**config.mk**
```make
export PLATFORM = asap7
export DESIGN_NAME = stack_ptr_seq_flat
export DESIGN_NICKNAME = d
export VERILOG_FILES = /design/src/rtl/stack_ptr_seq_if.sv /design/src/rtl/stack_ptr_seq.sv /design/src/flat_wrapper.sv
export SDC_FILE = /design/constraint.sdc
export NUM_CORES = 1
export LEC_CHECK = 0
export BUFFER_PORTS_ARGS = -buffer_cell BUFx2_ASAP7_75t_R
export CAP_MARGIN = 0
export CORE_ASPECT_RATIO = 0.9
export CORE_UTILIZATION = 44
export CORNER = BC
export CTS_CLUSTER_DIAMETER = 25
export DETAILED_ROUTE_END_ITERATION = 6
export PLACE_DENSITY = 0.73
export SYNTH_ARGS = -nofsm -noshare
export SYNTH_HDL_FRONTEND = slang
export SYNTH_SLANG_ARGS = --single-unit
```
**constraint.sdc**
```tcl
# times in ps, capacitances in fF
create_clock -name clk -period 640 [get_ports clk]
set_clock_uncertainty 20 [all_clocks]
set_input_delay 64 -clock clk [delete_from_list [all_inputs] [get_ports clk]]
set_output_delay 64 -clock clk [all_outputs]
set_load 1 [all_outputs]
```
**src/rtl/stack_ptr_seq_if.sv**
```systemverilog
// Request/response handshake bundle for the stack-pointer sequencer.
interface stack_ptr_seq_if;
    logic        req_valid;
    logic [1:0]  req_op;
    logic [15:0] req_data;
    logic        req_ready;
    logic        rsp_valid;
    logic        rsp_ready;
    logic [15:0] rsp_addr;
    logic        rsp_err;

    modport master (
        output req_valid, req_op, req_data, rsp_ready,
        input  req_ready, rsp_valid, rsp_addr, rsp_err
    );

    modport slave (
        input  req_valid, req_op, req_data, rsp_ready,
        output req_ready, rsp_valid, rsp_addr, rsp_err
    );
endinterface

```
**src/rtl/stack_ptr_seq.sv**
```systemverilog
// Stack-pointer sequencer: reads SP from the register file, applies PUSH/POP/PEEK/SETSP
// with overflow/underflow checks, writes SP back and returns the memory address.
module stack_ptr_seq #(
    parameter logic [15:0] STEP   = 16'd2,
    parameter logic [15:0] SP_TOP = 16'h7fcd
) (
    input  logic                  clk,
    input  logic                  reset,
    stack_ptr_seq_if.slave        bus,
    output logic [1:0]            rf_address,
    output logic                  rf_regWrite,
    output logic [15:0]           rf_w_data,
    input  logic [15:0]           rf_r_data
);
    localparam logic [1:0] IDLE = 2'd0;
    localparam logic [1:0] RDSP = 2'd1;
    localparam logic [1:0] WB   = 2'd2;
    localparam logic [1:0] RSP  = 2'd3;

    localparam logic [1:0] OP_PUSH  = 2'b00;
    localparam logic [1:0] OP_POP   = 2'b01;
    localparam logic [1:0] OP_PEEK  = 2'b10;
    localparam logic [1:0] OP_SETSP = 2'b11;

    localparam logic [1:0] RF_SP   = 2'd1;
    localparam logic [1:0] RF_NONE = 2'd3;

    logic [1:0]  state_q, state_d;
    logic [1:0]  op_q, op_d;
    logic [15:0] data_q, data_d;
    logic [15:0] rsp_addr_q, rsp_addr_d;
    logic        rsp_err_q, rsp_err_d;

    logic [15:0] sp;
    logic [15:0] sp_next;
    logic [15:0] op_addr;
    logic        op_err;
    logic        op_wr;

    // Operation result, only meaningful while in WB.
    always_comb begin
        sp      = (op_q == OP_SETSP) ? data_q : rf_r_data;
        sp_next = sp;
        op_addr = sp;
        op_err  = 1'b0;
        op_wr   = 1'b0;
        case (op_q)
            OP_PUSH: begin
                if (sp < STEP) begin
                    op_err = 1'b1;
                end else begin
                    sp_next = sp - STEP;
                    op_addr = sp - STEP;
                    op_wr   = 1'b1;
                end
            end
            OP_POP: begin
                if (sp > (SP_TOP - STEP)) begin
                    op_err = 1'b1;
                end else begin
                    sp_next = sp + STEP;
                    op_wr   = 1'b1;
                end
            end
            OP_PEEK:  op_wr = 1'b0;
            default:  op_wr = 1'b1;
        endcase
    end

    always_comb begin
        state_d    = state_q;
        op_d       = op_q;
        data_d     = data_q;
        rsp_addr_d = rsp_addr_q;
        rsp_err_d  = rsp_err_q;
        case (state_q)
            IDLE: begin
                if (bus.req_valid) begin
                    op_d    = bus.req_op;
                    data_d  = bus.req_data;
                    state_d = (bus.req_op == OP_SETSP) ? WB : RDSP;
                end
            end
            RDSP: state_d = WB;
            WB: begin
                rsp_addr_d = op_addr;
                rsp_err_d  = op_err;
                state_d    = RSP;
            end
            default: begin
                if (bus.rsp_ready) state_d = IDLE;
            end
        endcase
    end

    always_ff @(posedge clk) begin
        if (reset) begin
            state_q    <= IDLE;
            op_q       <= OP_PUSH;
            data_q     <= '0;
            rsp_addr_q <= '0;
            rsp_err_q  <= 1'b0;
        end else begin
            state_q    <= state_d;
            op_q       <= op_d;
            data_q     <= data_d;
            rsp_addr_q <= rsp_addr_d;
            rsp_err_q  <= rsp_err_d;
        end
    end

    // Outputs are masked while reset is high so an aborted WB cannot reach the register file.
    always_comb begin
        bus.req_ready = !reset && (state_q == IDLE);
        bus.rsp_valid = !reset && (state_q == RSP);
        bus.rsp_addr  = rsp_addr_q;
        bus.rsp_err   = rsp_err_q;
        rf_address    = (!reset && (state_q == RDSP || state_q == WB)) ? RF_SP : RF_NONE;
        rf_regWrite   = !reset && (state_q == WB) && op_wr;
        rf_w_data     = rf_regWrite ? sp_next : '0;
    end
endmodule
```
**src/flat_wrapper.sv**
```systemverilog
// flat-port wrapper written by rule: the top's interface ports become plain ports
module stack_ptr_seq_flat 
#(
    parameter logic [15:0] STEP   = 16'd2,
    parameter logic [15:0] SP_TOP = 16'h7fcd
)
  (clk, reset, rf_address, rf_regWrite, rf_w_data, rf_r_data, bus_req_valid, bus_req_op, bus_req_data, bus_rsp_ready, bus_req_ready, bus_rsp_valid, bus_rsp_addr, bus_rsp_err);
  stack_ptr_seq_if bus_i ();
  input  logic clk;
  input  logic reset;
  output logic [1:0] rf_address;
  output logic rf_regWrite;
  output logic [15:0] rf_w_data;
  input  logic [15:0] rf_r_data;
  input wire logic [$bits(bus_i.req_valid)-1:0] bus_req_valid;
  input wire logic [$bits(bus_i.req_op)-1:0] bus_req_op;
  input wire logic [$bits(bus_i.req_data)-1:0] bus_req_data;
  input wire logic [$bits(bus_i.rsp_ready)-1:0] bus_rsp_ready;
  output wire logic [$bits(bus_i.req_ready)-1:0] bus_req_ready;
  output wire logic [$bits(bus_i.rsp_valid)-1:0] bus_rsp_valid;
  output wire logic [$bits(bus_i.rsp_addr)-1:0] bus_rsp_addr;
  output wire logic [$bits(bus_i.rsp_err)-1:0] bus_rsp_err;
  assign bus_i.req_valid = bus_req_valid;
  assign bus_i.req_op = bus_req_op;
  assign bus_i.req_data = bus_req_data;
  assign bus_i.rsp_ready = bus_rsp_ready;
  assign bus_req_ready = bus_i.req_ready;
  assign bus_rsp_valid = bus_i.rsp_valid;
  assign bus_rsp_addr = bus_i.rsp_addr;
  assign bus_rsp_err = bus_i.rsp_err;
  stack_ptr_seq #(.STEP(STEP), .SP_TOP(SP_TOP)) u_core (.clk(clk), .reset(reset), .bus(bus_i), .rf_address(rf_address), .rf_regWrite(rf_regWrite), .rf_w_data(rf_w_data), .rf_r_data(rf_r_data));
endmodule
```
**asap7_excerpts/config.mk**
```make
# Some lines of asap7/config.mk
# The design's config.mk overrides what is set with ?=.
export DONT_USE_CELLS          = *x1p*_ASAP7* *xp*_ASAP7*
export DONT_USE_CELLS          += SDF* ICG*
export MIN_ROUTING_LAYER       ?= M2
export MIN_CLK_ROUTING_LAYER   ?= M4
export MAX_ROUTING_LAYER       ?= M7
```
**asap7_excerpts/tech.lef**
```lef
# Some lines of asap7/lef/asap7_tech_1x_201209.lef
LAYER M1
  TYPE ROUTING ;
  DIRECTION VERTICAL ;
  PITCH 0.036 ;
  WIDTH 0.018 ;
END M1
LAYER M2
  TYPE ROUTING ;
  DIRECTION HORIZONTAL ;
  WIDTH 0.018 ;
  PITCH 0.045 0.036 ;
END M2
LAYER M3
  TYPE ROUTING ;
  DIRECTION VERTICAL ;
  PITCH 0.036 ;
  WIDTH 0.018 ;
END M3
LAYER M4
  TYPE ROUTING ;
  DIRECTION HORIZONTAL ;
  PITCH 0.048 ;
  WIDTH 0.024 ;
END M4
LAYER M5
  TYPE ROUTING ;
  DIRECTION VERTICAL ;
  PITCH 0.048 ;
  WIDTH 0.024 ;
END M5
LAYER M6
  TYPE ROUTING ;
  DIRECTION HORIZONTAL ;
  PITCH 0.064 ;
  WIDTH 0.032 ;
END M6
LAYER M7
  TYPE ROUTING ;
  DIRECTION VERTICAL ;
  PITCH 0.064 ;
  WIDTH 0.032 ;
  TYPE ROUTING ;
  DIRECTION VERTICAL ;
END M7
# Some lines of asap7/lef/asap7sc7p5t_28_R_1x_220121a.lef
SITE asap7sc7p5t
  CLASS CORE ;
  SIZE 0.054 BY 0.270 ;
END asap7sc7p5t
```
**asap7_excerpts/setRC.tcl**
```tcl
# Some lines of asap7/setRC.tcl
# Resistance in kohm and capacitance in fF, per um of wire. Final timing uses extracted values instead.
set_layer_rc -layer M2 -resistance 4.62311E-02 -capacitance 1.84542E-01
set_layer_rc -layer M3 -resistance 3.63251E-02 -capacitance 1.53955E-01
set_layer_rc -layer M4 -resistance 2.03083E-02 -capacitance 1.89434E-01
set_layer_rc -layer M5 -resistance 1.93005E-02 -capacitance 1.71593E-01
set_layer_rc -layer M6 -resistance 1.18619E-02 -capacitance 1.76146E-01
set_layer_rc -layer M7 -resistance 1.25311E-02 -capacitance 1.47030E-01
set_wire_rc -signal -resistance 3.23151E-02 -capacitance 1.73323E-01
set_wire_rc -clock -resistance 5.13971E-02 -capacitance 1.44549E-01
```
**asap7_excerpts/cells.lib**
```liberty
/* Excerpt of the cell library that the flow read, with its values unchanged. It holds, for a
   selection of cell families, the type with the most instances after synthesis of run 1. Some cells
   of the worst setup path after synthesis of run 1 are included. Delay tables are given for some
   arcs of that path, cut to the rows and columns near its slews and loads. Units and nominal
   conditions, the same in each file, are given once. Other cells, attributes and tables are
   omitted. */
/* asap7/lib/NLDM/asap7sc7p5t_INVBUF_RVT_FF_nldm_220122.lib.gz */
library (asap7sc7p5t_INVBUF_RVT_FF_nldm_211120) {
  delay_model : table_lookup;
  capacitive_load_unit (1,ff);
  leakage_power_unit : "1pW";
  time_unit : "1ps";
  voltage_unit : "1V";
  input_threshold_pct_fall : 50;
  input_threshold_pct_rise : 50;
  nom_temperature : 0;
  nom_voltage : 0.77;
  output_threshold_pct_fall : 50;
  output_threshold_pct_rise : 50;
  slew_lower_threshold_pct_fall : 10;
  slew_lower_threshold_pct_rise : 10;
  slew_upper_threshold_pct_fall : 90;
  slew_upper_threshold_pct_rise : 90;
  operating_conditions (PVT_0P77V_0C) {
    process : 1;
    temperature : 0;
    voltage : 0.77;
  }
  lu_table_template (delay_template_7x7_x1) {
    variable_1 : input_net_transition;
    variable_2 : total_output_net_capacitance;
  }
  cell (BUFx6f_ASAP7_75t_R) {
    area : 0.1458;
    pin (Y) {
      direction : output;
      function : "A";
      max_capacitance : 184.32;
      timing () {
        related_pin : "A";
        timing_sense : positive_unate;
        timing_type : combinational;
        cell_fall (delay_template_7x7_x1) {
          index_1 ("10, 20");
          index_2 ("2.88, 5.76, 11.52");
          values ( \
            "13.3651, 14.9841, 17.745", \
            "16.4406, 18.0847, 20.795" \
          );
        }
      }
    }
    pin (A) {
      direction : input;
      capacitance : 1.33316;
    }
  }
  cell (INVx1_ASAP7_75t_R) {
    area : 0.04374;
    leakage_power () {
      value : 32.6162;
    }
    pin (Y) {
      direction : output;
      function : "!A";
      max_capacitance : 46.08;
    }
    pin (A) {
      direction : input;
      capacitance : 0.683716;
    }
  }
}
/* asap7/lib/NLDM/asap7sc7p5t_OA_RVT_FF_nldm_211120.lib.gz */
library (asap7sc7p5t_OA_RVT_FF_nldm_211120) {
  lu_table_template (delay_template_7x7_x1) {
    variable_1 : input_net_transition;
    variable_2 : total_output_net_capacitance;
  }
  cell (OA211x2_ASAP7_75t_R) {
    area : 0.11664;
    pin (Y) {
      direction : output;
      function : "(A1 * B * C) + (A2 * B * C)";
      max_capacitance : 92.16;
      timing () {
        related_pin : "A1";
        timing_sense : positive_unate;
        timing_type : combinational;
        cell_fall (delay_template_7x7_x1) {
          index_1 ("10, 20");
          index_2 ("1.44, 2.88");
          values ( \
            "23.382, 26.1797", \
            "25.5373, 28.3181" \
          );
        }
      }
    }
    pin (A1) {
      direction : input;
      capacitance : 0.541166;
    }
    pin (A2) {
      direction : input;
      capacitance : 0.570419;
    }
    pin (B) {
      direction : input;
      capacitance : 0.437017;
    }
    pin (C) {
      direction : input;
      capacitance : 0.447261;
    }
  }
  cell (OA21x2_ASAP7_75t_R) {
    area : 0.10206;
    leakage_power () {
      value : 118.393;
    }
    pin (Y) {
      direction : output;
      function : "(A1 * B) + (A2 * B)";
      max_capacitance : 92.16;
      timing () {
        related_pin : "A2";
        timing_sense : positive_unate;
        timing_type : combinational;
        cell_rise (delay_template_7x7_x1) {
          index_1 ("10, 20, 40");
          index_2 ("1.44, 2.88, 5.76");
          values ( \
            "16.5926, 19.1316, 23.4977", \
            "19.3188, 21.8512, 26.2193", \
            "23.0486, 25.6471, 30.0836" \
          );
        }
      }
    }
    pin (A1) {
      direction : input;
      capacitance : 0.618357;
    }
    pin (A2) {
      direction : input;
      capacitance : 0.64849;
    }
    pin (B) {
      direction : input;
      capacitance : 0.636321;
    }
  }
}
/* asap7/lib/NLDM/asap7sc7p5t_SIMPLE_RVT_FF_nldm_211120.lib.gz */
library (asap7sc7p5t_SIMPLE_RVT_FF_nldm_250407) {
  lu_table_template (delay_template_7x7) {
    variable_1 : input_net_transition;
    variable_2 : total_output_net_capacitance;
  }
  cell (AND4x2_ASAP7_75t_R) {
    area : 0.11664;
    pin (Y) {
      direction : output;
      function : "(A * B * C * D)";
      max_capacitance : 92.16;
      timing () {
        related_pin : "D";
        timing_sense : positive_unate;
        timing_type : combinational;
        cell_rise (delay_template_7x7) {
          index_1 ("10, 20");
          index_2 ("2.88, 5.76, 11.52");
          values ( \
            "30.1883, 35.5136, 44.4924", \
            "31.232, 36.5554, 45.5351" \
          );
        }
      }
    }
    pin (A) {
      direction : input;
      capacitance : 0.656848;
    }
    pin (B) {
      direction : input;
      capacitance : 0.613642;
    }
    pin (C) {
      direction : input;
      capacitance : 0.611367;
    }
    pin (D) {
      direction : input;
      capacitance : 0.629098;
    }
  }
  cell (NAND2x1_ASAP7_75t_R) {
    area : 0.08748;
    cell_leakage_power : 73.0228;
    leakage_power () {
      value : 73.0228;
    }
    pin (Y) {
      direction : output;
      function : "(!A) + (!B)";
      max_capacitance : 46.08;
    }
    pin (A) {
      direction : input;
      capacitance : 1.07898;
    }
    pin (B) {
      direction : input;
      capacitance : 1.08055;
    }
  }
  cell (NOR2x2_ASAP7_75t_R) {
    area : 0.1458;
    pin (Y) {
      direction : output;
      function : "(!A * !B)";
      max_capacitance : 92.16;
      timing () {
        related_pin : "B";
        timing_sense : negative_unate;
        timing_type : combinational;
        cell_fall (delay_template_7x7) {
          index_1 ("20, 40, 80");
          index_2 ("1.44, 2.88");
          values ( \
            "8.93499, 11.553", \
            "11.2469, 14.6501", \
            "14.3224, 18.793" \
          );
        }
      }
    }
    pin (A) {
      direction : input;
      capacitance : 2.10831;
    }
    pin (B) {
      direction : input;
      capacitance : 2.22658;
    }
  }
  cell (OR2x2_ASAP7_75t_R) {
    area : 0.08748;
    pin (Y) {
      direction : output;
      function : "(A) + (B)";
      max_capacitance : 92.16;
      timing () {
        related_pin : "A";
        timing_sense : positive_unate;
        timing_type : combinational;
        cell_rise (delay_template_7x7) {
          index_1 ("40, 80");
          index_2 ("1.44, 2.88, 5.76");
          values ( \
            "23.0483, 25.4439, 29.649", \
            "28.7377, 31.2608, 35.5156" \
          );
        }
      }
    }
    pin (A) {
      direction : input;
      capacitance : 0.574119;
    }
    pin (B) {
      direction : input;
      capacitance : 0.572042;
    }
  }
}
/* asap7/lib/NLDM/asap7sc7p5t_SEQ_RVT_FF_nldm_220123.lib */
library (asap7sc7p5t_SEQ_RVT_FF_nldm_220123) {
  lu_table_template (delay_template_7x7) {
    variable_1 : input_net_transition;
    variable_2 : total_output_net_capacitance;
  }
  cell (DFFHQNx1_ASAP7_75t_R) {
    area : 0.2916;
    leakage_power () {
      value : 150.698;
    }
    pin (QN) {
      direction : output;
      function : "IQN";
      max_capacitance : 46.08;
      timing () {
        related_pin : "CLK";
        timing_sense : non_unate;
        timing_type : rising_edge;
        cell_rise (delay_template_7x7) {
          index_1 ("5, 10");
          index_2 ("2.88, 5.76");
          values ( \
            "42.5329, 51.6495", \
            "44.0722, 53.2093" \
          );
        }
      }
    }
    pin (CLK) {
      direction : input;
      capacitance : 0.52201;
    }
    pin (D) {
      direction : input;
      capacitance : 0.62135;
    }
    ff (IQN,IQNN) {
      clocked_on : "CLK";
      next_state : "!D";
    }
  }
}
```
* The excerpt's cells in the synthesized netlist of run 1 *
instances and area
  cell              number  area of all instances (µm²)
  OA21x2            46      4.695
  NAND2x1           38      3.324
  DFFHQNx1          37      10.789
  OA211x2           35      4.082
  INVx1             30      1.312
  OR2x2             6       0.525
  BUFx6f            5       0.729
  NOR2x2            2       0.292
  AND4x2            1       0.117
  other types (25)  192     21.097
  all cells         392     46.962

* Slew, load and delay along the worst setup path after synthesis of run 1 *
OpenSTA, ideal clock, no wires.

launch
  path kind = register -> output
  clock arrival at the launching flip-flop = 0.0 ps

arcs
  cell      arc        transitions   input slew (ps)  fanout  load (fF)  cell delay (ps)  output arrival (ps)
  DFFHQNx1  CLK to QN  rise to rise  0.0              5       5.71       49.9             49.9
  OR2x2     A to Y     rise to rise  41.7             2       1.98       24.2             74.1
  BUFx6f    A to Y     rise to rise  10.4             10      8.13       15.7             89.9
  OA21x2    A2 to Y    rise to rise  11.5             1       1.33       16.8             106.7
  BUFx6f    A to Y     rise to rise  8.6              9       8.02       15.1             121.8
  AND4x1    B to Y     rise to rise  11.4             3       1.69       25.2             147.1
  AND4x2    D to Y     rise to rise  16.2             5       5.11       35.0             182.0
  NOR2x2    B to Y     rise to fall  23.3             5       2.56       11.5             193.5
  OA211x2   A1 to Y    fall to fall  20.0             1       1.33       25.3             218.8
  BUFx6f    A to Y     fall to fall  11.0             8       6.73       15.8             234.6
  OA211x2   C to Y     fall to fall  9.2              1       1.00       27.5             262.1

end of the path
  arrival = 262.1 ps
  data required time = 556.0 ps
  path slack = 293.9 ps

==> results of run 1 <==
==> through the flow <==
stage / utilization [%] / worst slack, ps / std cells / area [um^2] / hold WS, ps
final: 49.8 / 109 / 517 / 52.5 / 20.6
after global routing: 49.8 / 93.7 / 517 / 52.5 / 19.6
after CTS: 49.8 / 113 / 517 / 52.5 / 20.9
after detailed placement: 49.1 / 158 / 510 / 51.8 / 20.4
after global placement: 49.1 / 166 / 510 / 51.8 / 20.2
after floorplan: - / 294 / 392 / 47.0 / 19.0
==> state kept, by name (all words and copies together) (netlist names) <==
register	count
u_core.op_q	2
u_core.data_q	16
u_core.state_q	2
u_core.bus.rsp_addr	16
u_core.bus.rsp_err	1
==> cell type report <==
cell class	count	area (um^2)	share of cell area, %
multi-input combinational	294	32.0	60.9
inverter	30	1.31	2.50
clock buffer	7	0.700	1.33
timing repair buffer	76	5.57	10.6
sequential	37	10.8	20.5
tap	72	2.10	4.00
tie	1	0.0437	0.0833
==> power groups by stage <==
stage | combinational, uW | clock (uW) | sequential (uW)
final | 109 | 52.1 | 114
after global routing | 114 | 54.8 | 115
after CTS | 109 | 53.2 | 114
after detailed placement | 108 | 0 | 117
after global placement | 107 | 0 | 117
after floorplan | 95.8 | 0 | 113
==> path summary, 6_finish.rpt <==
path / depth (start not counted) / startpoint / slack (ps) / endpoint
max: 8 / u_core.op_q[1] / 109 / rf_w_data[2]
min reg2reg: 1 / u_core.bus.rsp_addr[1] / 21 / u_core.bus.rsp_addr[1]
max reg2reg: 7 / u_core.op_q[1] / 235 / u_core.bus.rsp_addr[6]
min: 1 / u_core.bus.rsp_addr[1] / 21 / u_core.bus.rsp_addr[1]
==> routing by layer <==
metal | up-vias | GRT usage (%)
M4 | 38 | 2.92
M6 | 0 | 0
M7 | - | 0
M5 | 0 | 1.84
M3 | 264 | 15.4
M1 | 1535 | -
M2 | 2062 | 21.2
==> kinds of logic (layout without fill, tap and decap cells) <==
logic type,Yosys count,count (layout)
AO/OA/AOI/OAI,161,161
XOR/XNOR,7,7
buffers and inverters,60,113
flip-flops,37,37
other,1,1
AND/OR/NAND/NOR,126,126
==> cell usage in the layout (no fill, tap or decap), drive strengths merged, types with 9 or more instances in the layout <==
cell	netlist	final
OAI21	22	22
OA21	46	46
OA211	35	35
AOI211	10	10
DFFHQN	37	37
NAND2	38	38
AOI21	9	9
AO21	18	18
AND2	14	14
NOR2	15	15
OR3	14	14
INV	30	30
BUF	30	83
AND3	14	14
==> results.md, run 1 <==
- CTS Buffer Depth: 2
- Status: finished clean
- Distinct cells, synth: 34
- Top-area cell type share of the netlist area: around 23%
- Htree depth: 2
- Combinational Power Share: 39.5%
- Final ANT Viol Nets: 0
- PwrDens: around 5200 nW/um^2
- Final Critical Period: between 500 and 600 ps
- Wl on M2: 443 um
- Cells after Synth: a little under 400
- WL M4: around 120 um
- Period utilization: between 80% and 90%
- Rows: 36
- Pre-antenna DRT Iters: 4
- Actual slew at the worst max-slew pin: approximately 150 ps
- Design Power: ~270 uW
- Num ports: 76
- CP Capture Type: output port
- Synthesis Warnings: 1
- Worst path bufs/invs: 1
- Root Driver: BUFx4
- Critical path's largest stage delay: 102 ps
- Maxcap violations: 0
- Die width: between 10 and 15 um
- DIE HEIGHT: 11.8 um
- Syn-to-layout area delta: 11.9%
- Grt ovf: 0
- TNS Setup: 0 ps
- Cell with the most instances after synthesis: OA21x2
- Initial Utilization: approximately 45%
- CTS tree: built
- Max_slew headroom: 51.7%
- Largest family of logic cells by synthesized area: compound AO/OA/AOI/OAI gates
- Vias per cell: 7.54
- Top Layer Used: M5
- Psw: 97.5 uW
- Number of global-route vias before repair: between 3000 and 4000
- Xor/xnor cell area share of the yosys netlist: 2.39%
- Synth cell count leaders: OA21x2 (46), NAND2x1 (38), DFFHQNx1 (37)
- Final hold vios: 0
- Synth area leader: DFFHQNx1
- RSZ-0062 raised after global routing: no
- CP required: around 560 ps
- Ratio of cells with drive above 1 in the final layout: between 40 and 50%
- Worst-path maximum fanout: 23
- M3 wire length: approximately 460 um
- # setup viols final: 0
- Top cells by area, synth: DFFHQNx1 (23%), OA21x2 (10%), OA211x2 (8.7%)
- Detail Placement HPWL: 846 um
- CP max-delay cell: DFFHQNx1
- Sw Ratio: a little over a third
- Maximum clock rate: between 1.5 and 2 GHz
- Clock Power Share: 18.9%
- Tot GR Track Use: about 8.5%
- Post-CTS Setup Inserts: 0
- CTS buffer count: 5
- TritonCTS sink count: 37
- Sequential area share after synthesis: ~23%
- Global-route wire length before repair: about 1700 um
- Vias: 3899
- Avg Synthesized Cell Area: ~0.12 um^2
- Cell Area, Synth: about 47 um^2
- Post-CTS Hold Fix Bufs: 0
- Peak supply drop: ~1.8 mV
- Primary FF master, synth: DFFHQNx1
- Worst-Skew Late Latency: between 40 and 50 ps
- CP arrival: roughly 450 ps
- CTS clk-pin slew, worst paths: approximately 16 ps
- Final count of pins violating max slew: 0
- PortBufs: between 70 and 80
- Mapped Nets: between 400 and 500
- Drt initial violations: 97
- Setup Crit Path Kind: flop to output port
- Filler cell count: just over 600
- Final wirelength: 1070 um
- Avg WL per Cell: about 2.1 um
- Total Die Area: about 150 um^2
- Simple-gate area share of the yosys netlist: about a quarter
- Critical Path Start Type: flop
- P_int: around 180 uW
- ANT cells: 0
- Post-layout net count: about 480
- FF+latch count, synth: 37
- Crit path cell chain: NOR2x2, AO21x1, AOI211x1, AND4x2, NOR2x2, OA211x2, OA211x2, BUFx2
- Register share of total power: a little over 40%
- CP delay by family, top: compound AO/OA/AOI/OAI gates
- Leak pwr: between 0.03 and 0.04 uW
- CORE AREA: 106 um^2
- Largest net degree at the start of global routing: 37
- Post-synthesis compound-gate area fraction: roughly 40%
- Adder-Cell Fraction of Synth Area: 0%
- Resized cells post-CTS: 0
- Path type of the worst min-delay path: flop to flop
- Async S/R FF share, synth: 0%
- GPL Wtd Cong: between 0.6 and 0.7
- # DRC: 0
Power figures use the tool's default switching activity.
==> run 2: changes to the inputs <==
Settings changed: PLACE_DENSITY 0.73 to 0.75.
Clock period 640 ps to 440 ps, I/O delays scaled along.
==> run 2 against run 1 <==
Via count is 1.8% higher. Sequential power increased by 43%. Hold slack lost 20 ps. Register-to-register slack worse by 120 ps. Cell count rose by 0.97%. Design area is 0.94% higher. Core utilization grew 0.47 points. Total power up 46%. First-iteration DRC count down 5.2%. Count of clock-buffer cells in the layout increased by 1. Global-route usage increased by 0.095 points. Clock power up 47%. Critical path type unchanged. Largest power group unchanged. Highest routed layer unchanged.
==> results.md, run 2 (synthesized netlist as in run 1, its figures left out) <==
- Total Die Area: roughly 150 um^2
- Avg WL per Cell: between 2 and 2.5 um
- Most frequent cells in the layout: BUFx2 (78), OA21x2 (46), NAND2x1 (38)
- Final Critical Period: between 400 and 500 ps
- CTS buffer count: 5
- Actual slew at the worst max-slew pin: 125 ps
- Worst r2r src: u_core.op_q[0]
- Wl on M2: between 400 and 500 um
- Largest net degree at the start of global routing: 37
- Root Driver: BUFx4
- Fin Hold WS: around 0.30 ps
- Max_slew headroom: 60.8%
- Detail Placement HPWL: 834 um
- # DRC: 0
- Pre-antenna DRT Iters: 4
- GPL Wtd Cong: slightly above 0.6
- Fin area: 53.0 um^2
- TritonCTS sink count: 37
- Initial Utilization: about 45%
- R2R depth: 7
- Post-layout net count: a little under 500
- RSZ-0062 raised after global routing: no
- DIE HEIGHT: between 10 and 15 um
- Hold Path Cell Cnt: 2
- Grt ovf: 0
- Global-route wire length before repair: 1710 um
- TNS Setup: 0 ps
- Period utilization: a little over nine tenths
- Path type of the worst min-delay path: input pin to flop
- Htree depth: 2
- Tot GR Track Use: 8.55%
- Rows: 36
- Drt initial violations: between 90 and 100
- CTS clk-pin slew, worst paths: about 17 ps
- Worst setup margin: 9.65 ps
- Critical Path Start Type: flop
- CP Launch Point: u_core.op_q[0]
- Final hold vios: 0
- Status: finished clean
- Placement-stage cell area: 52.2 um^2
- DP Cell Count: approximately 510
- Worst-Skew Late Latency: 42 ps
- ANT cells: 0
- WL M4: around 120 um
- CP Capture Type: output port
- M3 wire length: ~450 um
- PwrDens: 7580 nW/um^2
- Maxcap violations: 0
- Post-Layout Cell Count: about 520
- Worst-path maximum fanout: 20
- Post-Place Worst Slack: about 47 ps
- Die width: 12.9 um
- Final wirelength: between 1000 and 1500 um
- Min-delay src: bus_req_data[1]
- Multi-input logic area: ~32 um^2
- Area occupied by registers: between 10 and 15 um^2
- CORE AREA: 106 um^2
- PortBufs: 74
- Final ANT Viol Nets: 0
- Vias per cell: ~7.6
- # setup viols final: 0
- Filler cell count: between 500 and 600
- Leading cell type in the layout, fill and taps excluded: BUFx2
- Leak pwr: around 0.032 uW
- CP required: around 380 ps
- Number of global-route vias before repair: 3549
- CTS tree: built
- Peak supply drop: 2.74 mV
- Maximum clock rate: 2.32 GHz
- Final count of pins violating max slew: 0
- CTS Buffer Depth: 2
- Num ports: 76
- Ratio of cells with drive above 1 in the final layout: 45.3%
- Setup Crit Path Kind: flop to output port
- Syn-to-layout area delta: 12.9%
- CP arrival: approximately 370 ps
- Vias: 3971
## run 2: critical path, stage by stage (launching register included)
cell	delay [ps]
DFFHQNx2	63
OR2x2	46
OA21x2	37
AND4x1	30
AND4x2	36
NOR2x2	13
OA211x2	42
OA211x2	38
BUFx2	14
## run 2: through the flow
step / power, uW / util [%]
after floorplan: 303 / -
after global placement: 328 / 49.5
after detailed placement: 329 / 49.5
after CTS: 402 / 50.2
after global routing: 415 / 50.3
final: 402 / 50.3
## run 2: power by group
part | switching (uW) | internal [uW] | total (uW) | leakage (uW)
Clock | 40.8 | 35.9 | 76.8 | 0.000511
Sequential | 15.0 | 148 | 163 | 0.00603
Combinational | 86.6 | 75.5 | 162 | 0.0254
Total | 143 | 260 | 402 | 0.0320
## run 2: final cells by class
type	instances	area share (%)
Multi-Input combinational cell	294	60.4
Tap cell	72	3.96
Tie cell	1	0.0825
Clock buffer	8	1.37
Sequential cell	37	20.4
Inverter	30	2.47
Timing Repair Buffer	80	11.4
## run 2: path summary, 6_finish.rpt
| check | endpoint | slack [ps] |
|---|---|---|
| worst max register to register | u_core.bus.rsp_addr[6] | 117 |
| worst min-delay path | u_core.data_q[1] | 0.3 |
| worst max-delay path | rf_w_data[2] | 10 |
| worst min register to register | u_core.bus.rsp_addr[1] | 21 |
## run 2: timing repair
| action | 4_1_cts | 5_1_grt |
|---|---|---|
| endpoints found under the hold margin | 0 | 1 |
| hold buffers | 0 | 1 |
| setup endpoints to repair | 0 | 1 |
| setup buffers | 0 | 0 |
| gates resized for setup | 0 | 1 |
## run 2: metal layers
layer  share of wire, %  GRT usage (%)
M2                   43           22.4
M3                   43           15.0
M4                   11           2.73
M5                  3.2           1.84
M6                    0              0
M7                    0              0
==> run 3: changes to the inputs <==
Settings changed: PLACE_DENSITY 0.75 to 0.73.
Clock period 440 ps to 430 ps, I/O delays scaled along.
==> run 3 against run 2 <==
Sequential cell count did not move. Total power up 2.9%. Via count shrank 0.38%. Worst setup slack improved by 1.2 ps. Routed wire length increased by 0.94%. Sequential share of layout area down 0.42 points. Critical path type unchanged. Critical path depth rose by 1. Die area stayed put. Design area increased by 2.0%.
==> results.md, run 3 (synthesized netlist as in run 1, its figures left out) <==
- Status: finished clean
- Path type of the worst min-delay path: input pin to flop
- Placement-stage cell area: ~52 um^2
- TNS Setup: 0 ps
- Largest net degree at the start of global routing: 37
- Period utilization: 97.5%
- Initial Utilization: between 40% and 50%
- Post-layout net count: approximately 500
- Final count of pins violating max slew: 0
- Max_slew headroom: 61.3%
- Detail Placement HPWL: ~840 um
- DP Cell Count: just over 500
- ANT cells: 0
- Setup Crit Path Kind: flop to output port
- # DRC: 0
- CTS buffer count: 5
- Final ANT Viol Nets: 0
- Global-route wire length before repair: 1690 um
- Critical Path Start Type: flop
- Sw Ratio: a little over a third
- Leak pwr: ~0.032 uW
- Tot GR Track Use: 8.51%
- DIE HEIGHT: about 12 um
- GPL Wtd Cong: ~0.6
- Ratio of cells with drive above 1 in the final layout: a little under half
- TritonCTS sink count: 37
- Maxcap violations: 0
- Fin area: between 50 and 60 um^2
- CTS tree: built
- Maximum clock rate: 2.39 GHz
- CORE AREA: around 110 um^2
- Post-Layout Cell Count: 538
- Grt ovf: 0
- # setup viols final: 0
- Worst-path maximum fanout: 22
- PortBufs: 74
- Pre-antenna DRT Iters: 5
- Register share of total power: around 40%
- Leading cell type in the layout, fill and taps excluded: BUFx2
- Most frequent cells in the layout: BUFx2 (93), OA21x2 (46), NAND2x1 (38)
- Combinational Power Share: 41.1%
- Total Die Area: around 150 um^2
- Psw: approximately 150 uW
- Worst setup margin: roughly 11 ps
- Worst-Skew Late Latency: 42 ps
- Rows: 36
- RSZ-0062 raised after global routing: no
- Syn-to-layout area delta: 15.2%
- Final wirelength: between 1000 and 1500 um
- Post-Place Worst Slack: about 60 ps
- Die width: 12.9 um
- Final hold vios: 0
- Num ports: 76
- CTS Buffer Depth: 2
- Number of global-route vias before repair: 3497
- CP Capture Type: output port
- Actual slew at the worst max-slew pin: approximately 120 ps
- PwrDens: about 7700 nW/um^2
- CP arrival: 356 ps
- Post-CTS Setup Inserts: 0
- Avg WL per Cell: ~2.0 um
- Drt initial violations: just over 100
- Final Critical Period: 419 ps
- P_int: approximately 270 uW
- CTS clk-pin slew, worst paths: about 16 ps
- Htree depth: 2
- Peak supply drop: between 2 and 3 mV
- Vias per cell: roughly 7.4
- Root Driver: BUFx4
- Clock Power Share: between 10% and 20%
- CP required: 367 ps
- Vias: 3956
-- run 3: cell types whose count changed in the layout (fill, tap and decap cells not counted) --
cell	change
BUFx2	+15
BUFx3	+3
BUFx6f	-2
DFFHQNx1	+1
DFFHQNx2	-1
-- run 3: final timing paths --
path	to	slack, ps	depth (start not counted)	start
max	rf_w_data[2]	11	9	u_core.op_q[1]
max reg2reg	u_core.bus.rsp_addr[6]	123	7	u_core.op_q[1]
min	u_core.state_q[1]	1	3	bus_rsp_ready
min reg2reg	u_core.bus.rsp_addr[1]	21	1	u_core.bus.rsp_addr[1]
-- run 3: power by group through the flow --
stage	Clock, uW	Sequential, uW	Combinational (uW)
floorplan	0	167	143
global placement	0	170	165
detailed placement	0	170	166
CTS	79.5	166	167
global route	83.1	167	178
finish	78.5	165	170
-- run 3: cell type report --
| type | count | area [um^2] |
|---|---|---|
| Inverter | 30 | 1.31 |
| Tie cell | 1 | 0.0437 |
| Tap cell | 72 | 2.10 |
| Fill cell | 584 | 51.4 |
| Timing Repair Buffer | 96 | 7.09 |
| Sequential cell | 37 | 10.8 |
| Multi-Input combinational cell | 294 | 32.0 |
| Clock buffer | 8 | 0.729 |
-- run 3: metal layers --
layer	up-vias	GRT usage, %	routed length (um)
M5	0	1.87	33
M4	43	3.13	133
M6	0	0	0
M7	-	0	0
M3	275	15.0	454
M1	1576	-	-
M2	2062	21.8	448
-- run 3: worst max-delay path, stage by stage, from the launching register on --
cell	delay [ps]
DFFHQNx1	49
BUFx3	36
OAI21x1	22
OA21x2	27
AND4x1	29
AND4x2	36
NOR2x2	13
OA211x2	42
OA211x2	38
BUFx2	15
-- run 3: what timing repair did --
| action | 4_1_cts | 5_1_grt |
|---|---|---|
| endpoints found under the hold margin | 4 | 12 |
| endpoints found under the setup margin | 0 | 0 |
| hold buffers | 4 | 12 |
| gates resized for setup | 0 | 0 |
-- run 3: through the flow --
step	total power (uW)	utilization, %	hold slack [ps]
6_report	414	51.3	1.12
5_1_grt	428	51.3	1.79
2_1_floorplan	310	-	19.0
3_5_place_dp	336	49.5	20.5
3_3_place_gp	335	49.5	20.2
4_1_cts	412	50.4	0.0264
